<file path="config.mk">
export PLATFORM = ihp-sg13g2
export DESIGN_NAME = snes_pad_responder_flat
export DESIGN_NICKNAME = d
export VERILOG_FILES = /design/src/rtl/snes_pkg.sv /design/src/rtl/snes_pad_responder_if.sv /design/src/rtl/sync_edge.sv /design/src/rtl/snes_pad_responder.sv /design/src/flat_wrapper.sv
export SDC_FILE = /design/constraint.sdc
export NUM_CORES = 1
export LEC_CHECK = 0
export ABC_AREA = 1
export BUFFER_PORTS_ARGS = -buffer_cell sg13g2_buf_1
export CAP_MARGIN = 20
export CORE_UTILIZATION = 50
export CTS_CLUSTER_DIAMETER = 30
export DETAILED_ROUTE_END_ITERATION = 8
export PLACE_DENSITY = 0.76
export SYNTH_ARGS = -nofsm -noshare
export SYNTH_HDL_FRONTEND = slang
export SYNTH_SLANG_ARGS = --single-unit
</file>
<file path="constraint.sdc">
create_clock -name clk -period 1.35 [get_ports clk]
set_input_delay 0 -clock clk [delete_from_list [all_inputs] [get_ports clk]]
set_output_delay 0 -clock clk [all_outputs]
set_load 0.1 [all_outputs]
</file>
<file path="src/rtl/snes_pkg.sv">
// Shared SNES pad definitions: button bit positions, frame layout and the
// responder state encoding. The SNES reader imports the same button indices.
package snes_pkg;

    // Button bit positions within a 12-bit button word (bit 0 is B).
    typedef enum int {
        BTN_B      = 0,
        BTN_Y      = 1,
        BTN_SELECT = 2,
        BTN_START  = 3,
        BTN_UP     = 4,
        BTN_DOWN   = 5,
        BTN_LEFT   = 6,
        BTN_RIGHT  = 7,
        BTN_A      = 8,
        BTN_X      = 9,
        BTN_L      = 10,
        BTN_R      = 11
    } snes_btn_e;

    localparam int         SNES_NUM_BUTTONS = 12;
    localparam int         SNES_FRAME_BITS  = 16;
    localparam logic [3:0] SNES_ID_BITS     = 4'b1111;

    typedef enum logic [1:0] {
        IDLE,
        LATCH,
        SHIFT,
        DONE
    } snes_state_t;

    // Active-low frame as it leaves the pad: ID bits on top, buttons LSB-first.
    function automatic logic [SNES_FRAME_BITS-1:0] snes_frame(
        input logic [SNES_NUM_BUTTONS-1:0] btn
    );
        return {SNES_ID_BITS, ~btn};
    endfunction

endpackage

</file>
<file path="src/rtl/snes_pad_responder_if.sv">
// Pad connector signals. The host (console or our reader) drives latch and
// shift clock; the pad answers on serial_data.
interface snes_pad_responder_if;

    logic data_latch;
    logic snes_clk;
    logic serial_data;

    modport master (
        output data_latch,
        output snes_clk,
        input  serial_data
    );

    modport slave (
        input  data_latch,
        input  snes_clk,
        output serial_data
    );

endinterface

</file>
<file path="src/rtl/sync_edge.sv">
// Multi-flop synchronizer for an asynchronous input, followed by one extra
// flop so that single-cycle rise/fall pulses can be derived from the level.
module sync_edge #(
    parameter int   SYNC_STAGES = 2,
    parameter logic INIT        = 1'b0
) (
    input  logic clk,
    input  logic reset_n,
    input  logic din,
    output logic level,
    output logic rise,
    output logic fall
);

    logic [SYNC_STAGES-1:0] chain;
    logic                   prev;

    // Shift the raw input through the synchronizer and remember the last level.
    always_ff @(posedge clk or negedge reset_n) begin
        if (!reset_n) begin
            chain <= {SYNC_STAGES{INIT}};
            prev  <= INIT;
        end else begin
            chain <= {chain[SYNC_STAGES-2:0], din};
            prev  <= chain[SYNC_STAGES-1];
        end
    end

    assign level = chain[SYNC_STAGES-1];
    assign rise  = level & ~prev;
    assign fall  = ~level & prev;

endmodule

</file>
<file path="src/rtl/snes_pad_responder.sv">
// Emulated 12-button SNES pad. Answers the host's latch / shift-clock
// sequence with active-low serial button data, abandoning a frame if the
// host stops clocking for TIMEOUT cycles.
module snes_pad_responder
    import snes_pkg::*;
#(
    parameter int          SYNC_STAGES = 2,
    parameter logic [15:0] TIMEOUT     = 16'd50000
) (
    input  logic                        clk,
    input  logic                        reset_n,
    snes_pad_responder_if.slave         pad,
    input  logic [SNES_NUM_BUTTONS-1:0] buttons,
    output logic [SNES_NUM_BUTTONS-1:0] latched_buttons,
    output logic                        frame_done,
    output logic                        busy
);

    logic latch_s, latch_rise, latch_fall;
    logic sclk_s, sclk_rise, sclk_fall;
    logic unused_edges;

    snes_state_t                state;
    logic [SNES_FRAME_BITS-1:0] sr;
    logic [4:0]                 bitcnt;
    logic [15:0]                tocnt;

    sync_edge #(
        .SYNC_STAGES (SYNC_STAGES),
        .INIT        (1'b0)
    ) u_latch_sync (
        .clk     (clk),
        .reset_n (reset_n),
        .din     (pad.data_latch),
        .level   (latch_s),
        .rise    (latch_rise),
        .fall    (latch_fall)
    );

    // Shift clock idles high, so its synchronizer resets high to avoid a
    // spurious rise right after reset.
    sync_edge #(
        .SYNC_STAGES (SYNC_STAGES),
        .INIT        (1'b1)
    ) u_sclk_sync (
        .clk     (clk),
        .reset_n (reset_n),
        .din     (pad.snes_clk),
        .level   (sclk_s),
        .rise    (sclk_rise),
        .fall    (sclk_fall)
    );

    assign unused_edges = &{1'b0, latch_rise, sclk_s, sclk_fall};

    // Frame FSM: latch has priority over timeout, timeout over shift clock.
    always_ff @(posedge clk or negedge reset_n) begin
        if (!reset_n) begin
            state           <= IDLE;
            sr              <= '1;
            bitcnt          <= '0;
            tocnt           <= '0;
            latched_buttons <= '0;
            frame_done      <= 1'b0;
            busy            <= 1'b0;
        end else begin
            frame_done <= 1'b0;
            if (tocnt != TIMEOUT) begin
                tocnt <= tocnt + 16'd1;
            end

            if (latch_s) begin
                // Reload continuously while latch is high; last cycle wins.
                state  <= LATCH;
                busy   <= 1'b1;
                sr     <= snes_frame(buttons);
                bitcnt <= '0;
                if (state != LATCH) begin
                    tocnt <= '0;
                end
            end else begin
                case (state)
                    IDLE: begin
                        sr <= '1;
                    end
                    LATCH: begin
                        if (latch_fall) begin
                            state           <= SHIFT;
                            bitcnt          <= '0;
                            tocnt           <= '0;
                            latched_buttons <= buttons;
                        end
                    end
                    SHIFT, DONE: begin
                        if (tocnt == TIMEOUT) begin
                            state <= IDLE;
                            busy  <= 1'b0;
                            sr    <= '1;
                            tocnt <= '0;
                        end else if (sclk_rise) begin
                            tocnt <= '0;
                            // In DONE the line stays low and rises are ignored.
                            if (state == SHIFT) begin
                                sr     <= {1'b0, sr[SNES_FRAME_BITS-1:1]};
                                bitcnt <= bitcnt + 5'd1;
                                if (bitcnt == 5'(SNES_FRAME_BITS - 1)) begin
                                    state      <= DONE;
                                    frame_done <= 1'b1;
                                end
                            end
                        end
                    end
                    default: begin
                        state <= IDLE;
                        busy  <= 1'b0;
                        sr    <= '1;
                    end
                endcase
            end
        end
    end

    // Registered line driver: always presents the current LSB of the frame.
    always_ff @(posedge clk or negedge reset_n) begin
        if (!reset_n) begin
            pad.serial_data <= 1'b1;
        end else begin
            pad.serial_data <= sr[0];
        end
    end

endmodule

</file>
<file path="src/flat_wrapper.sv">
// flat-port wrapper written by rule: the top's interface ports become plain ports
module snes_pad_responder_flat import snes_pkg::*;
#(
    parameter int          SYNC_STAGES = 2,
    parameter logic [15:0] TIMEOUT     = 16'd50000
)
  (clk, reset_n, buttons, latched_buttons, frame_done, busy, pad_data_latch, pad_snes_clk, pad_serial_data);
  snes_pad_responder_if pad_i ();
  input  logic clk;
  input  logic reset_n;
  input  logic [SNES_NUM_BUTTONS-1:0] buttons;
  output logic [SNES_NUM_BUTTONS-1:0] latched_buttons;
  output logic frame_done;
  output logic busy;
  input wire logic [$bits(pad_i.data_latch)-1:0] pad_data_latch;
  input wire logic [$bits(pad_i.snes_clk)-1:0] pad_snes_clk;
  output wire logic [$bits(pad_i.serial_data)-1:0] pad_serial_data;
  assign pad_i.data_latch = pad_data_latch;
  assign pad_i.snes_clk = pad_snes_clk;
  assign pad_serial_data = pad_i.serial_data;
  snes_pad_responder #(.SYNC_STAGES(SYNC_STAGES), .TIMEOUT(TIMEOUT)) u_core (.clk(clk), .reset_n(reset_n), .pad(pad_i), .buttons(buttons), .latched_buttons(latched_buttons), .frame_done(frame_done), .busy(busy));
endmodule
</file>
==> summary.md, run 1 <==
| Metric | Value |
|---|---|
| Status | `finished, violations left` |
| Failing checks | `max-fanout violations` |
| Share of layout cells above drive strength 1 | `0.147` |
| Mux cell area share after synthesis | `0.0470` |
| RR Endpoint | `u_core.tocnt[15]` |
| FILL cells | `426` |
| Yosys warning count | `1` |
| WHS | `0.123 ns` |
| Port bufs | `30` |
| Origin of the critical flop-to-flop path | `u_core.tocnt[1]` |
| CP required | `1.56 ns` |
| Max-slew violation count | `0` |
| Initial antenna violation count | `0` |
| Post-synthesis compound-gate area fraction | `0.0950` |
| Most frequent cells in the layout | `57 x buf_1, 55 x dfrbpq_1, 32 x inv_1` |
| Slowest-stage cell, CP | `dfrbpq_2` |
| PwrDens | `847 nW/um2` |
| Later-pin clock latency in the skew report | `0.33 ns` |
| Top Ports | `31` |
| Pre-antenna DRT Iters | `4` |
| Final wirelength | `7710 um` |
| Clk buf depth | `2` |
| Slew margin rel. | `0.827` |
| Setup TNS | `0 ns` |
| Non-filler cells, final | `348` |
| Min-delay src | `pad_data_latch` |
| Setup Crit Path Kind | `register to register` |
| Die ar. | `17200 um2` |
| Worst stage delay on the critical path | `0.20 ns` |
| Via count | `2022` |
| CP Launch Type | `register` |
| Hold crit path type | `primary input to register` |
| Detail-routed via count per cell | `5.81` |
| Wire per inst | `22.2 um` |
| Area of the core | `9070 um2` |
| Max-fanout violation count | `1` |
| Worst Skew | `0.00283 ns` |
| CTS tree | `done` |
| Distinct cells, synth | `23` |
| First-pass GRT wire length | `12200 um` |
| Cell mode on critical path | `nor3_2` |
| Placed cell area | `5020 um2` |
| Post-Syn Area | `4640 um2` |
| DRT antenna net count | `0` |
| Simple-gate portion of the synthesized area | `0.175` |
| Clock root buffer | `buf_4` |
| Leak | `244 nW` |
| Starting Density | `0.511` |
| Sequential share of the synthesized area | `0.634` |
| Measured slew at the worst slew-check pin | `0.433 ns` |
| Multi-input logic area | `1510 um2` |
| Commonest non-fill, non-tap cell in the layout | `buf_1` |
| Syn Area/Cell | `18.4 um2` |
| Clock Sinks | `60` |
| TAP cells | `0` |
| Largest family of logic cells by synthesized area | `simple AND/OR/NAND/NOR gates` |
| Worst reg-to-reg setup slack | `0.03 ns` |
| CP Capture Type | `register` |
| Post-route DRC | `0` |
| Die Wd | `131 um` |
| Period utilisation layout | `0.974` |
| Clock-pin slew on the worst setup and hold paths | `0.03 ns` |
| Nets | `362` |
| Tot GR Track Use | `0.0638` |
| Worst Hold End | `u_core.u_latch_sync.chain[0]` |
| Final setup viols | `0` |
| GRT overflow | `0` |
| Hold Vio Cnt, Final | `0` |
| Die Y | `131 um` |
| H-tree lvl count | `4` |
| Post-Syn Instances | `252` |
| Maximum clock frequency | `760 MHz` |
| Max-cap violations | `0` |
| Largest net degree at the start of global routing | `17` |
| Area Overhead vs Synth | `26.3%` |
| Top-area cell type share of the netlist area | `0.634` |
| Detailed Place HPWL | `5420 um` |
| Last weighted congestion value of the routability-driven placer | `0.455` |
| Mapped Nets | `268` |
| Top post-synthesis cells by area | `dfrbpq_1 63%, nand2_1 5.5%, mux2_1 4.7%` |
| Xor/xnor share of the synthesized area | `0` |
| Placed insts | `305` |
| Fin util | `0.646` |
| DR iter-0 viols | `157` |
| Period minus WS final | `1.32 ns` |
| Vias in the first global route | `2027` |
| RSZ-0062 raised after global routing | `yes` |
| Sequential Area | `2950 um2` |
| Worst Path Max Fanout | `4` |
| WP data arrival | `1.53 ns` |
| Hold Path Stages | `2` |
| Area leader, netlist | `dfrbpq_1` |
| Fin area | `5860 um2` |
| CTS buffer count | `17` |
| Max VDD drop | `0.00558 V` |
| # diodes | `0` |
| CP cell instances | `nand2_2 > nor3_2 > nand4_1 > nor3_2 > nand3_1 > nor3_2 > nand2_2 > nand2b_2 > nor2b_2` |
| FF-to-FF path depth | `9` |
| Row count | `25` |
| Seq cells post-synth | `60` |
repair_timing:
| item | CTS | global route |
|---|---|---|
| hold endpoints to repair | 28 | 0 |
| resized for setup | 0 | 29 |
| pin swaps | 0 | 12 |
| endpoints found under the setup margin | 10 | 23 |
| cloned | 0 | 0 |
| setup buffers | 3 | 4 |
| hold buffers | 15 | 0 |
cell families (layout without fill, tap and decap cells):
logic type / Yosys count / after routing
flops: 60 / 60
buf+inv: 38 / 134
simple gates: 97 / 97
compound gates: 45 / 45
mux: 12 / 12
critical path, delay by kind of cell, from the launching register on:
kind	cells	cell delay (ns)
DFF	1	0.20
and+or+nand+nor	9	1.01
layout make-up:
type                            instances  area share
Multi-Input combinational cell        154       0.258
Inverter                               31      0.0303
Clock inverter                          4     0.00372
Sequential cell                        60       0.503
Clock buffer                           17      0.0669
Timing Repair Buffer                   82       0.138
metal layers:
| metal | wire [um] | GRT usage | up-vias | share of wire |
|---|---|---|---|---|
| Metal1 | - | - | 1076 | - |
| Metal2 | 4400 | 0.169 | 896 | 0.57 |
| Metal3 | 3020 | 0.0957 | 50 | 0.39 |
| Metal4 | 285 | 0 | 0 | 0.037 |
| Metal5 | 0 | 0 | - | 0 |
cells in the mapped netlist:
cell type	count
a21o_1	2
inv_2	1
nand2b_1	1
dfrbpq_1	60
nor3_1	15
nor2b_1	4
nor4_1	2
a21oi_1	7
nand4_1	3
inv_1	30
o21ai_1	22
nand2b_2	1
mux2_1	12
a22oi_1	14
buf_2	3
nand3_1	3
nand2_1	35
nor2_1	26
nor2b_2	1
buf_1	4
nand2_2	2
nor3_2	3
and2_1	1
state kept, by name (all words and copies together) (netlist names), 2 cells and up:
register	count
u_core.tocnt	16
u_core.u_sclk_sync.chain	2
u_core.sr	16
u_core.state	2
u_core.bitcnt	5
u_core.u_latch_sync.chain	2
u_core.latched_buttons	12
where the power goes:
group          total [mW]  internal [mW]  switching [mW]
Clock                1.39          0.899           0.490
Sequential           2.76           2.68          0.0757
Combinational       0.815          0.214           0.602
how the worst max path moves through the flow:
stage | startpoint | cells past startpoint | endpoint | slack [ns]
floorplan | u_core.tocnt[0] | 9 | u_core.tocnt[15] | 0.08
global placement | u_core.tocnt[7] | 10 | u_core.sr[7] | 0.08
detailed placement | u_core.tocnt[14] | 9 | u_core.sr[10] | -0.04
CTS | u_core.tocnt[14] | 9 | u_core.bitcnt[4] | 0.006
global route | u_core.tocnt[7] | 11 | u_core.sr[6] | -0.05
finish | u_core.tocnt[1] | 9 | u_core.tocnt[15] | 0.03
metrics by stage:
stage	worst slack, ns	power, mW
floorplan	0.0838	3.34
global placement	0.0757	3.50
detailed placement	-0.0383	3.52
CTS	0.00647	4.94
global route	-0.0505	5.12
finish	0.0347	4.96
No activity file was read; power rests on OpenSTA's default activity.
==> run 2, diff against run 1 <==
--- a/config.mk
+++ b/config.mk
@@ -8,6 +8,7 @@
 export ABC_AREA = 1
 export BUFFER_PORTS_ARGS = -buffer_cell sg13g2_buf_1
 export CAP_MARGIN = 20
+export CORE_ASPECT_RATIO = 2
 export CORE_UTILIZATION = 50
 export CTS_CLUSTER_DIAMETER = 30
 export DETAILED_ROUTE_END_ITERATION = 8
==> run 2 against run 1 <==
- the run still ends with max-fanout violations unresolved
- total power down 0.11%
- sequential share of layout area down 0.17 points
- critical path depth unchanged
- global-route usage up 0.79 points
- combinational power down 2%
- sequential cell count unchanged
- register-to-register slack better by 0.02 ns
- clock skew up 0.00091 ns
- non-clock buffer count up 9
- utilization up 0.99 points
- hold slack better by 0.00070 ns
- first-iteration DRC count up 9.6%
- largest power group unchanged
- highest routed layer is now Metal5
==> summary.md, run 2 (synthesized netlist as in run 1, its figures left out) <==
| Metric | Value |
|---|---|
| Later-pin clock latency in the skew report | `0.33 ns (about the same)` |
| WHS | `0.124 ns (+0.000701 ns)` |
| Final wirelength | `8280 um (+7.4%)` |
| Slowest-stage cell, CP | `dfrbpq_2` |
| Area of the core | `8950 um2 (-1.3%)` |
| RSZ-0062 raised after global routing | `yes` |
| Switching power | `1.18 mW (+0.79%)` |
| Max-cap violations | `0 (unchanged)` |
| Post-route DRC | `0 (unchanged)` |
| Worst stage delay on the critical path | `0.19 ns (about the same)` |
| Hold Vio Cnt, Final | `0 (unchanged)` |
| FF-to-FF path depth | `9 (unchanged)` |
| Hold Path Stages | `2 (unchanged)` |
| Vias in the first global route | `2136 (+5.4%)` |
| Switching Share | `0.237 (+0.00210)` |
| # diodes | `0 (unchanged)` |
| TAP cells | `0 (unchanged)` |
| Setup TNS | `0 ns (unchanged)` |
| Worst Hold End | `u_core.u_latch_sync.chain[0]` |
| Worst reg-to-reg setup slack | `0.06 ns (+0.02 ns)` |
| CTS tree | `done` |
| Clock Sinks | `60 (unchanged)` |
| PwrDens | `844 nW/um2 (-0.32%)` |
| Row count | `35 (+40%)` |
| Non-filler cells, final | `357 (+2.6%)` |
| GRT overflow | `0 (unchanged)` |
| Port bufs | `30 (unchanged)` |
| Wire per inst | `23.2 um (+4.7%)` |
| Status | `finished, violations left` |
| Cell mode on critical path | `nor3_2` |
| Top Ports | `31 (unchanged)` |
| Period utilisation layout | `0.956 (-0.0180)` |
| Starting Density | `0.518 (+0.00673)` |
| Most frequent cells in the layout | `67 x buf_1, 57 x dfrbpq_1, 33 x inv_1, 33 x nand2_1, 24 x nor2_1` |
| Measured slew at the worst slew-check pin | `0.424 ns (-0.00931 ns)` |
| CP required | `1.56 ns (about the same)` |
| Share of layout cells above drive strength 1 | `0.123 (-0.0233)` |
| Largest net degree at the start of global routing | `17 (unchanged)` |
| H-tree lvl count | `4 (unchanged)` |
| Clock share of power | `0.282 (+0.002)` |
| Worst Path Max Fanout | `4 (unchanged)` |
| Leak | `237 nW (-2.9%)` |
| Placed insts | `309 (+1.3%)` |
| Via count | `2077 (+2.7%)` |
| CP cell instances | `nand2_2 > nor3_2 > nand4_1 > nor3_2 > nand3_1 > nor3_2 > nand2_2 > nand2b_2 > nor2b_2` |
| Slew margin rel. | `0.831 (+0.00372)` |
| Hold crit path type | `primary input to register` |
| Origin of the critical flop-to-flop path | `u_core.tocnt[0]` |
| Tot GR Track Use | `0.0716 (+0.00786)` |
| Min-delay src | `pad_data_latch` |
| Setup Crit Path Kind | `register to register` |
| Clk buf depth | `2 (unchanged)` |
| Maximum clock frequency | `775 MHz (+1.9%)` |
| RR Endpoint | `u_core.tocnt[15]` |
| Internal Pwr Total | `3.78 mW (-0.38%)` |
| Commonest non-fill, non-tap cell in the layout | `buf_1` |
| DR iter-0 viols | `172 (+9.6%)` |
| Seq pwr share | `0.557 (about the same)` |
| Max-fanout violation count | `1 (unchanged)` |
| Largest registers | `u_core.sr: 16 flops, u_core.tocnt: 16 flops, u_core.latched_buttons: 12 flops` |
| Max-slew violation count | `0 (unchanged)` |
| CP Capture Type | `register` |
| Failing checks | `max-fanout violations` |
| Initial antenna violation count | `0 (unchanged)` |
| Power consumption | `4.95 mW (-0.11%)` |
| Detailed Place HPWL | `5870 um (+8.3%)` |
| Pre-antenna DRT Iters | `4 (unchanged)` |
| Detail-routed via count per cell | `5.82 (+0.13%)` |
| Nets | `371 (+2.5%)` |
| WP data arrival | `1.50 ns (-0.03 ns)` |
| Last weighted congestion value of the routability-driven placer | `0.512 (+13%)` |
| Pre-CTS worst setup slack | `-0.0212 ns (+0.0171 ns)` |
| First-pass GRT wire length | `13500 um (+11%)` |
| Clock root buffer | `buf_4` |
| Final setup viols | `0 (unchanged)` |
| DRT antenna net count | `0 (unchanged)` |
| CP Launch Type | `register` |
| Die Wd | `103 um (-21%)` |
| Period minus WS final | `1.29 ns (-0.0242 ns)` |
| Fin util | `0.656 (+0.00992)` |
| Die Y | `171 um (+30%)` |
| Worst Skew | `0.00375 ns (+0.000915 ns)` |
| Placed cell area | `5060 um2 (+0.87%)` |
| Die ar. | `17700 um2 (+2.4%)` |
| Clock-pin slew on the worst setup and hold paths | `0.03 ns (about the same)` |
| Fin area | `5870 um2 (+0.22%)` |
| Comb pwr share | `0.161 (-0.003)` |
| Area Overhead vs Synth | `26.6%` |
| Setup ws final | `0.0590 ns (+0.0242 ns)` |
| CTS buffer count | `17 (unchanged)` |
| Max VDD drop | `0.00662 V (+19%)` |
-- run 2: worst max-delay path by stage --
stage                    start                to  slack [ns]  depth (start not counted)
2_1_floorplan  u_core.tocnt[0]  u_core.tocnt[15]        0.08                          9
3_3_place_gp   u_core.tocnt[0]  u_core.tocnt[15]        0.03                          9
3_5_place_dp   u_core.tocnt[0]  u_core.tocnt[15]       -0.02                          9
4_1_cts        u_core.tocnt[0]  u_core.tocnt[15]       -0.02                          9
5_1_grt        u_core.tocnt[0]  u_core.tocnt[15]       -0.08                          9
6_report       u_core.tocnt[0]  u_core.tocnt[15]        0.06                          9
-- run 2: critical path: cells and delay by family (launching register included) --
family        cells  cell delay [ns]
simple gates      9             0.99
flops             1             0.19
-- run 2: cell type report --
type	instances	area [um2]
Clock inverter	4	21.8
Inverter	31	176
Timing Repair Buffer	91	829
Clock buffer	17	392
Multi-Input combinational cell	154	1510
Sequential cell	60	2940
Fill cell	401	3080
-- run 2: layer usage --
metal | track usage | wire, um | vias to the layer above
Metal5 | 0 | 17 | -
Metal4 | 0.00647 | 467 | 3
Metal3 | 0.0839 | 2750 | 59
Metal2 | 0.217 | 5050 | 909
Metal1 | - | - | 1106
-- run 2: what timing repair did --
item	in CTS	in global routing
resized for setup	2	11
hold endpoints to repair	29	0
hold buffers	15	0
cloned	0	0
setup buffers	12	4
endpoints found under the setup margin	1	22
pin swaps	7	7
-- run 2: power groups by stage --
stage               sequential [mW]  clock (mW)  combinational [mW]
detailed placement             2.78           0               0.745
global placement               2.77           0               0.736
global route                   2.78        1.49               0.843
floorplan                      3.13           0               0.207
finish                         2.76        1.40               0.798
CTS                            2.76        1.42               0.785
==> run 3, diff against run 2 <==
--- a/config.mk
+++ b/config.mk
@@ -12,7 +12,9 @@
 export CORE_UTILIZATION = 50
 export CTS_CLUSTER_DIAMETER = 30
 export DETAILED_ROUTE_END_ITERATION = 8
-export PLACE_DENSITY = 0.76
+export PLACE_DENSITY_LB_ADDON = 0.2
+export RECOVER_POWER = 50
+export SLEW_MARGIN = 20
 export SYNTH_ARGS = -nofsm -noshare
 export SYNTH_HDL_FRONTEND = slang
 export SYNTH_SLANG_ARGS = --single-unit
==> run 3 against run 2 <==
- the flow still finishes with violations (max-fanout violations)
- clock skew grew 0.0017 ns
- first-iteration DRC count is 31% lower
- count of clock-buffer cells in the layout unchanged
- die area did not move
- critical path depth unchanged
- combinational power hardly changed
- critical endpoint unchanged
==> summary.md, run 3 (synthesized netlist as in run 1, its figures left out) <==
| Metric | Value |
|---|---|
| Placed cell area | `5110 um2 (+0.86%)` |
| Setup Crit Path Kind | `register to register` |
| Detailed Place HPWL | `6020 um (+2.6%)` |
| Clock root buffer | `buf_4` |
| Port bufs | `30 (unchanged)` |
| Period minus WS final | `1.34 ns (+0.0459 ns)` |
| Worst Skew | `0.00548 ns (+0.00174 ns)` |
| Final wirelength | `8060 um (-2.7%)` |
| Buf/Inv on CP | `0 (unchanged)` |
| Tot GR Track Use | `0.0705 (-0.00119)` |
| First-pass GRT wire length | `13100 um (-3.0%)` |
| Die Wd | `103 um (unchanged)` |
| Vias in the first global route | `2120 (-0.75%)` |
| Status | `finished, violations left` |
| CTS tree | `done` |
| WL Metal3 | `2890 um (+5.4%)` |
| Nets | `364 (-1.9%)` |
| Top Ports | `31 (unchanged)` |
| Starting Density | `0.518 (unchanged)` |
| Maximum clock frequency | `748 MHz (-3.4%)` |
| Final setup viols | `0 (unchanged)` |
| Non-filler cells, final | `350 (-2.0%)` |
| Cell class contributing the biggest share of worst-path delay | `simple AND/OR/NAND/NOR gates` |
| Area of the core | `8950 um2 (unchanged)` |
| Leak | `233 nW (-1.8%)` |
| H-tree lvl count | `4 (unchanged)` |
| CP Launch Type | `register` |
| Share of layout cells above drive strength 1 | `0.109 (-0.0147)` |
| Hold Vio Cnt, Final | `0 (unchanged)` |
| TAP cells | `0 (unchanged)` |
| Slew margin rel. | `0.823 (-0.00753)` |
| GRT overflow | `0 (unchanged)` |
| Max-cap violations | `0 (unchanged)` |
| Setup crit end | `u_core.tocnt[15]` |
| Area Overhead vs Synth | `25.8%` |
| RR Endpoint | `u_core.tocnt[15]` |
| Pre-antenna DRT Iters | `4 (unchanged)` |
| Die ar. | `17700 um2 (unchanged)` |
| Period utilisation layout | `0.990 (+0.0340)` |
| DRT antenna net count | `0 (unchanged)` |
| Measured slew at the worst slew-check pin | `0.443 ns (+0.0189 ns)` |
| Largest registers | `u_core.sr: 16 flops, u_core.tocnt: 16 flops, u_core.latched_buttons: 12 flops` |
| Metal4 routed WL | `302 um (-35%)` |
| Commonest non-fill, non-tap cell in the layout | `buf_1` |
| Worst stage delay on the critical path | `0.20 ns (about the same)` |
| Post-route DRC | `0 (unchanged)` |
| Origin of the critical flop-to-flop path | `u_core.tocnt[0]` |
| CP startpoint | `u_core.tocnt[0]` |
| Clock Sinks | `60 (unchanged)` |
| Last weighted congestion value of the routability-driven placer | `0.501 (-2.1%)` |
| Placed insts | `309 (unchanged)` |
| Clock-pin slew on the worst setup and hold paths | `0.03 ns (about the same)` |
| # diodes | `0 (unchanged)` |
| PwrDens | `848 nW/um2 (+0.44%)` |
| Hold crit path type | `primary input to register` |
| Pre-CTS worst setup slack | `0.0563 ns (+0.0775 ns)` |
| Max-slew violation count | `0 (unchanged)` |
| Fin util | `0.651 (-0.00426)` |
| Failing checks | `max-fanout violations` |
| WHS | `0.132 ns (+0.00766 ns)` |
| Setup ws final | `0.0131 ns (-0.0459 ns)` |
| Worst Path Max Fanout | `4 (unchanged)` |
| RSZ-0062 raised after global routing | `yes` |
| CP required | `1.56 ns (about the same)` |
| Row count | `35 (unchanged)` |
| WP depth | `9 (unchanged)` |
| Via count | `2075 (-0.096%)` |
| DR iter-0 viols | `119 (-31%)` |
| Initial antenna violation count | `0 (unchanged)` |
| Fin area | `5830 um2 (-0.65%)` |
| Top Layer Used | `Metal4` |
| Max VDD drop | `0.00551 V (-17%)` |
| Cell mode on critical path | `nor3_2` |
| Power consumption | `4.94 mW (-0.21%)` |
| Worst reg-to-reg setup slack | `0.01 ns (-0.05 ns)` |
| Slowest-stage cell, CP | `dfrbpq_2` |
| CP Capture Type | `register` |
| FF-to-FF path depth | `9 (unchanged)` |
| Most frequent cells in the layout | `64 x buf_1, 57 x dfrbpq_1, 34 x nand2_1` |
| Clk buf depth | `2 (unchanged)` |
| Setup TNS | `0 ns (unchanged)` |
| Max-fanout violation count | `1 (unchanged)` |
| Wire per inst | `23.0 um (-0.76%)` |
| CTS buffer count | `17 (unchanged)` |
| CP cell instances | `nand2_2 > nor3_2 > nand4_1 > nor3_2 > nand3_1 > nor3_2 > nand2_2 > nand2b_2 > nor2b_2` |
| WP data arrival | `1.55 ns (+0.05 ns)` |
| Later-pin clock latency in the skew report | `0.33 ns (about the same)` |
| Metal2 wire length | `4860 um (-3.7%)` |
| Die Y | `171 um (unchanged)` |
| Largest net degree at the start of global routing | `17 (unchanged)` |
| Detail-routed via count per cell | `5.93 (+1.9%)` |
==> run 3: cell types whose count changed in the layout (fill, tap and decap cells not counted), sizes merged <==
cell  previous run  this run
buf             93        86
==> run 3: what timing repair did <==
| item | in CTS | in global routing |
|---|---|---|
| gates resized for setup | 0 | 10 |
| setup endpoints to repair | 0 | 23 |
| hold endpoints to repair | 27 | 0 |
| setup buffers | 0 | 5 |
| hold buffers | 15 | 0 |
==> run 3: report_power, final <==
group	internal [mW]	switching, mW
clock	0.899	0.491
sequential	2.68	0.0765
combinational	0.204	0.594
==> run 3: cell type report <==
| class | count | area [um2] |
|---|---|---|
| Clock buffer | 17 | 392 |
| Clock inverter | 4 | 21.8 |
| Fill cell | 440 | 3120 |
| Inverter | 31 | 172 |
| Multi-Input combinational cell | 154 | 1490 |
| Sequential cell | 60 | 2940 |
| Timing Repair Buffer | 84 | 809 |
==> run 3: metal layers <==
metal | up-vias | track usage
Metal5 | - | 0
Metal4 | 0 | 0
Metal3 | 73 | 0.0892
Metal2 | 906 | 0.210
Metal1 | 1096 | -
==> run 3: worst min path at each step <==
stage | depth (start not counted) | endpoint | slack, ns | start
2_1_floorplan | 0 | u_core.u_latch_sync.chain[0] | 0.03 | pad_data_latch
4_1_cts | 2 | u_core.u_latch_sync.chain[0] | 0.13 | pad_data_latch
6_report | 2 | u_core.u_latch_sync.chain[0] | 0.13 | pad_data_latch
3_3_place_gp | 1 | u_core.u_latch_sync.chain[0] | 0.08 | pad_data_latch
5_1_grt | 2 | u_core.u_latch_sync.chain[0] | 0.11 | pad_data_latch
3_5_place_dp | 1 | u_core.u_latch_sync.chain[0] | 0.09 | pad_data_latch
